### config.mk
export PLATFORM = asap7
export DESIGN_NAME = r_result_serializer
export DESIGN_NICKNAME = d
export VERILOG_FILES = /design/src/rtl/r_result_serializer_pkg.sv /design/src/rtl/r_result_serializer.sv
export SDC_FILE = /design/constraint.sdc
export NUM_CORES = 2
export LEC_CHECK = 0
export ABC_AREA = 0
export BUFFER_PORTS_ARGS = -buffer_cell BUFx4_ASAP7_75t_R
export CORE_AREA = 1 1 39.4 39.6
export CORNER = TC
export CTS_CLUSTER_SIZE = 25
export DETAILED_ROUTE_END_ITERATION = 6
export DIE_AREA = 0 0 40.4 40.6
export PLACE_DENSITY = 0.76
export SLEW_MARGIN = 15
export SYNTH_ARGS = -nofsm -noshare
export SYNTH_HDL_FRONTEND = slang
export SYNTH_SLANG_ARGS = --single-unit
### constraint.sdc
# times in ps, capacitances in fF
create_clock -name clk -period 4470 [get_ports clk]
set_input_delay 894 -clock clk [delete_from_list [all_inputs] [get_ports clk]]
set_output_delay 894 -clock clk [all_outputs]
set_load 2 [all_outputs]
### src/rtl/r_result_serializer_pkg.sv
// Shared widths and state encoding for the r512 result serializer.
// DATA_WIDTH/MAX_DATA mirror the core-wide defines; WORD_COUNT is derived.
package r_result_serializer_pkg;

  localparam int DATA_WIDTH = 32;
  localparam int MAX_DATA   = 512;
  localparam int WORD_COUNT = MAX_DATA / DATA_WIDTH;

  typedef enum logic {
    IDLE = 1'b0,
    SEND = 1'b1
  } ser_state_t;

endpackage

### src/rtl/r_result_serializer.sv
// Streams one captured r512 result out as LSW-first words (valid/ready).
// Ports: clk, rst, done, result, out_ready -> m, m_valid, m_last, busy, overrun.
module r_result_serializer
  import r_result_serializer_pkg::*;
#(
  parameter int DATA_WIDTH = r_result_serializer_pkg::DATA_WIDTH,
  parameter int MAX_DATA   = r_result_serializer_pkg::MAX_DATA
) (
  input  logic                  clk,
  input  logic                  rst,
  input  logic                  done,
  input  logic [MAX_DATA-1:0]   result,
  input  logic                  out_ready,
  output logic [DATA_WIDTH-1:0] m,
  output logic                  m_valid,
  output logic                  m_last,
  output logic                  busy,
  output logic                  overrun
);

  localparam int WORDS = MAX_DATA / DATA_WIDTH;
  localparam int IW    = (WORDS > 1) ? $clog2(WORDS) : 1;
  localparam logic [IW-1:0] LAST_IDX = IW'(WORDS - 1);

  ser_state_t    state, state_n;
  logic [MAX_DATA-1:0] shift, shift_n;
  logic [MAX_DATA-1:0] pend, pend_n;
  logic          pend_v, pend_v_n;
  logic [IW-1:0] idx, idx_n;
  logic          ovr, ovr_n;
  logic          xfer, last_xfer;

  assign m_valid   = (state == SEND);
  assign m         = m_valid ? shift[DATA_WIDTH-1:0] : '0;
  assign m_last    = m_valid && (idx == LAST_IDX);
  assign busy      = m_valid || pend_v;
  assign overrun   = ovr;
  assign xfer      = m_valid && out_ready;
  assign last_xfer = xfer && (idx == LAST_IDX);

  always_ff @(posedge clk or posedge rst) begin
    if (rst) begin
      state  <= IDLE;
      shift  <= '0;
      pend   <= '0;
      pend_v <= 1'b0;
      idx    <= '0;
      ovr    <= 1'b0;
    end else begin
      state  <= state_n;
      shift  <= shift_n;
      pend   <= pend_n;
      pend_v <= pend_v_n;
      idx    <= idx_n;
      ovr    <= ovr_n;
    end
  end

  always_comb begin
    state_n  = state;
    shift_n  = shift;
    pend_n   = pend;
    pend_v_n = pend_v;
    idx_n    = idx;
    ovr_n    = ovr;
    unique case (state)
      IDLE: begin
        if (done) begin
          shift_n = result;
          idx_n   = '0;
          state_n = SEND;
        end
      end
      SEND: begin
        if (last_xfer) begin
          // Chain the next result with no idle cycle in between.
          if (pend_v) begin
            shift_n  = pend;
            idx_n    = '0;
            pend_v_n = done;
            if (done) pend_n = result;
          end else if (done) begin
            shift_n = result;
            idx_n   = '0;
          end else begin
            state_n = IDLE;
          end
        end else begin
          if (xfer) begin
            shift_n = shift >> DATA_WIDTH;
            idx_n   = idx + IW'(1);
          end
          if (done) begin
            if (!pend_v) begin
              pend_n   = result;
              pend_v_n = 1'b1;
            end else begin
              ovr_n = 1'b1;
            end
          end
        end
      end
      default: state_n = IDLE;
    endcase
  end

endmodule

==> results.txt <==
The source-to-sink clock delay at the later pin of the worst-skew pair is 113 ps, and the number of buffer cells added on primary ports is 551. In the routed design, unresolved DRC markers number 0. At the placement stage, the worst setup path has a slack of 2933 ps.

The final critical path takes up 34.3% of the cycle. The startpoint identified for the worst register-to-register timing path is idx[0]. Setup repair after global routing left no endpoint under its margin. Between clock sinks in the finished design, the worst skew comes to 13.9 ps. The number of slew-limit violations in the final report was 22; the actual slew at the worst max-slew pin was 334 ps.

The checks that failed: max-slew violations. The number of buffers added to fix hold violations after cts was 0. The clock root buffer master is BUFx8. The global router's overall resource usage is 15.1%.

Buffers added to address setup during post-CTS repair amount to 0. The count of pins on the block boundary is 552, and the placed wire-length estimate after detailed placement is 13.1 mm. For the synthesized instance count, the log shows 5262.

Sorting the synthesized cells by area gives the leading types as DFFASRHQNx1 49%, AO222x2 11%, OA211x2 7.6%. The number of H-tree levels is 2, and the internal power is 0.000447 W. The setup TNS is 0 ps.

The tightest min-delay check is of the flop to flop type. The proportion of layout cells with a drive suffix above 1 came out at 27.7%. TritonCTS built the clock tree. The worst setup path is captured at a flop. Leaving out fill and tap cells, the most frequent cells in the layout are 1065 x INVx1, 1031 x DFFASRHQNx1, 1031 x TIEHIx1, 550 x BUFx4, 524 x OA211x2. For this block, the routed nets add up to 21.4 mm of wire. Measured on the finished design, the core utilization comes to 62.1%.

The via count of the first global-routing pass was 51517. The max capacitance violation total is 0, and the global placer's final weighted congestion is 0.577. The longest clock path from root to sink contains 3 buffers.

The routed design uses 10.7 mm of M3 wire. The starting utilization of the core area is 54.7%. After detailed routing, the wire length on M2 is 6.44 mm.

The run gives 142 as the standard-cell row count. Along the worst path, the maximum fanout reaches 125. The run gives 0 as the hold violation count in the final report. The completed layout was analyzed and its total power is 0.000640 W.

The critical path ends at shift[267]. In this run the power spent charging and discharging nets is 0.000193 W. The die covers 0.00164 mm2. Net switching is 30.1% of the power. The synthesized design spends more area on one cell type than any other, namely DFFASRHQNx1. VDD sags by at most 365 uV. Per report_power, the sequential group accounts for 48.4% of the total. The clock network accounts for 32.8% of the total power. After the last flow step, the layout net total stands at 6942. The layout overhead on the synthesized area is 13.5%.

The total of warnings raised by yosys was 1; the routed length on M4 was 3.39 mm. After layout, the minimum clock period comes to 1531 ps. After detailed routing, the number of vias per cell comes to 8.80. The logs give 56 for the CTS buffer count and 18.8% for the combinational power share. Headroom to the max-slew limit came out at -4.37%. STA classifies the critical path startpoint as an input port.

At the worst endpoint, the required time is 4568 ps. STA puts the critical path data arrival time at 1629 ps. The run gives 28 as the count of different cell masters after synthesis.

The leading cell type in the layout, fill and taps excluded is INVx1. The DRC marker count from the first detailed-route iteration was 2102; the count of clock tree sinks was 1031. Each instance of the synthesized netlist takes up on average 0.153 um2.

The slack of the worst reg-to-reg path is 3575 ps, and the height of the chip is 40.6 um. The tools report the destination of the worst register-to-register timing path as pend[189]. The top achievable clock speed came out at 0.653 GHz. The proportion of netlist area held by the largest area contributor came out at 48.6%. The routed length per placed instance was 3.13 um. Summing over every cut layer, the via total after detailed routing is 60114. Counting cells, the worst reg-to-reg path comes to 8. The tools report the final global-route overflow total as 0.

The highest metal layer carrying signal wires in the routed design is M6. The clock-pin slew of the registers on the worst-case setup and hold paths works out to 18 ps. Setup violations remaining at the end of the flow were counted as 0. From left edge to right edge, the die measures 40.4 um. The critical path goes through BUFx10, INVx1, AO21x1, AO21x2, BUFx6f, BUFx24, BUFx6f, BUFx24, AO222x2. The post-synthesis register bit count came out at 1031. The area inside the core boundary was 0.00147 mm2.

For the largest net degree at the start of global routing, the log shows 194. The flow ran to the end, but the final reports show violations. The analysis attributes to cell leakage a power of 791 nW.

In this run, post-CTS repair resized a total of 0 instances. Setup slack closes at 2939 ps. The number of iterations in the first detailed-routing pass was 5. The first global-routing pass estimated 31.6 mm of wire. In this run the cell area of the synthesized design comes to 804 um2.

The critical path is of the input port to flop type. For this design the ratio of total power to cell area is 702 mW/mm2. Once detail routing completed, the nets flagged for antenna violations numbered 0.

Sequential fraction of the synthesis area: 48.6%. The slowest stage of the critical path is the INVx1 cell. The largest single stage delay on the critical path is 98 ps. The critical path starts at done.

The count of inserted antenna diode cells came out at 0.
## how the worst min path moves through the flow
| stage | from | end | slack, ps | cells past startpoint |
|---|---|---|---|---|
| after floorplan | overrun | overrun | 54 | 1 |
| after global placement | overrun | overrun | 56 | 1 |
| after detailed placement | overrun | overrun | 56 | 1 |
| after CTS | overrun | overrun | 56 | 1 |
| after global routing | overrun | overrun | 57 | 1 |
| final | overrun | overrun | 56 | 1 |
## stage by stage
stage	hold WS, ps	instance area, um2	instances
floorplan	53.8	849	6292
global placement	55.7	873	6690
detailed placement	56.2	873	6690
CTS	55.6	898	6796
global route	57.1	912	6830
finish	56.1	912	6830
## synthesized netlist by cell type
library cell  number
AO21x1            29
OAI22x1           11
AND4x1             1
AO32x1            15
TIEHIx1            1
AO222x2          501
OA21x2             1
OR2x2             11
OA211x2          524
BUFx4f             2
BUFx3             56
NAND2x1            1
INVx2              1
OR3x1            471
AND2x2             3
NOR3x1             1
INVx1           1066
OAI21x1          472
BUFx2            403
BUFx12f            4
BUFx6f           103
AO221x1            1
NOR2x1            35
AND3x1             2
OR4x1              2
AND5x1             1
DFFASRHQNx1     1031
AOI21x1          513
## registers in the layout (all words and copies together) (netlist names)
register  count
pend        512
overrun       1
m_valid       1
pend_v        1
shift       512
idx           4
## per-layer routing
| layer | global-route usage [%] | vias up |
|---|---|---|
| M2 | 36.5 | 33487 |
| M6 | 0 | 0 |
| M7 | 0 | - |
| M3 | 30.3 | 5921 |
| M1 | - | 20113 |
| M4 | 4.17 | 579 |
| M5 | 3.52 | 14 |
## final cells by class
type / count / area, um2
clock buffers: 91 / 23.3
clock inverters: 15 / 1.81
fillers: 7270 / 557
inverters: 1067 / 46.7
multi-input cells: 2595 / 316
flip-flops and latches: 1031 / 391
well taps: 356 / 10.4
tie cells: 1031 / 45.1
repair buffers: 644 / 78.2
## kinds of logic (layout without fill, tap and decap cells)
group,after synthesis,in the layout,synth area share (%)
and+or+nand+nor,528,528,5.76
AOI/OAI and AO/OA,2067,2067,33.5
buffers and inverters,1635,1817,12.1
DFF,1031,1031,48.6
other,1,1031,0.00544
## worst max-delay path: cells and delay by family
family / cells / cell delay [ps]
buffers and inverters: 6 / 320
AO/OA/AOI/OAI: 3 / 219
## power groups by stage
stage	clock (W)	sequential, W	combinational, W
after floorplan	0	0.000319	0.0000914
after global placement	0	0.000315	0.000116
after detailed placement	0	0.000315	0.000118
after CTS	0.000210	0.000310	0.000118
after global routing	0.000217	0.000311	0.000127
final	0.000210	0.000310	0.000121
No activity file was read; power rests on OpenSTA's default activity.
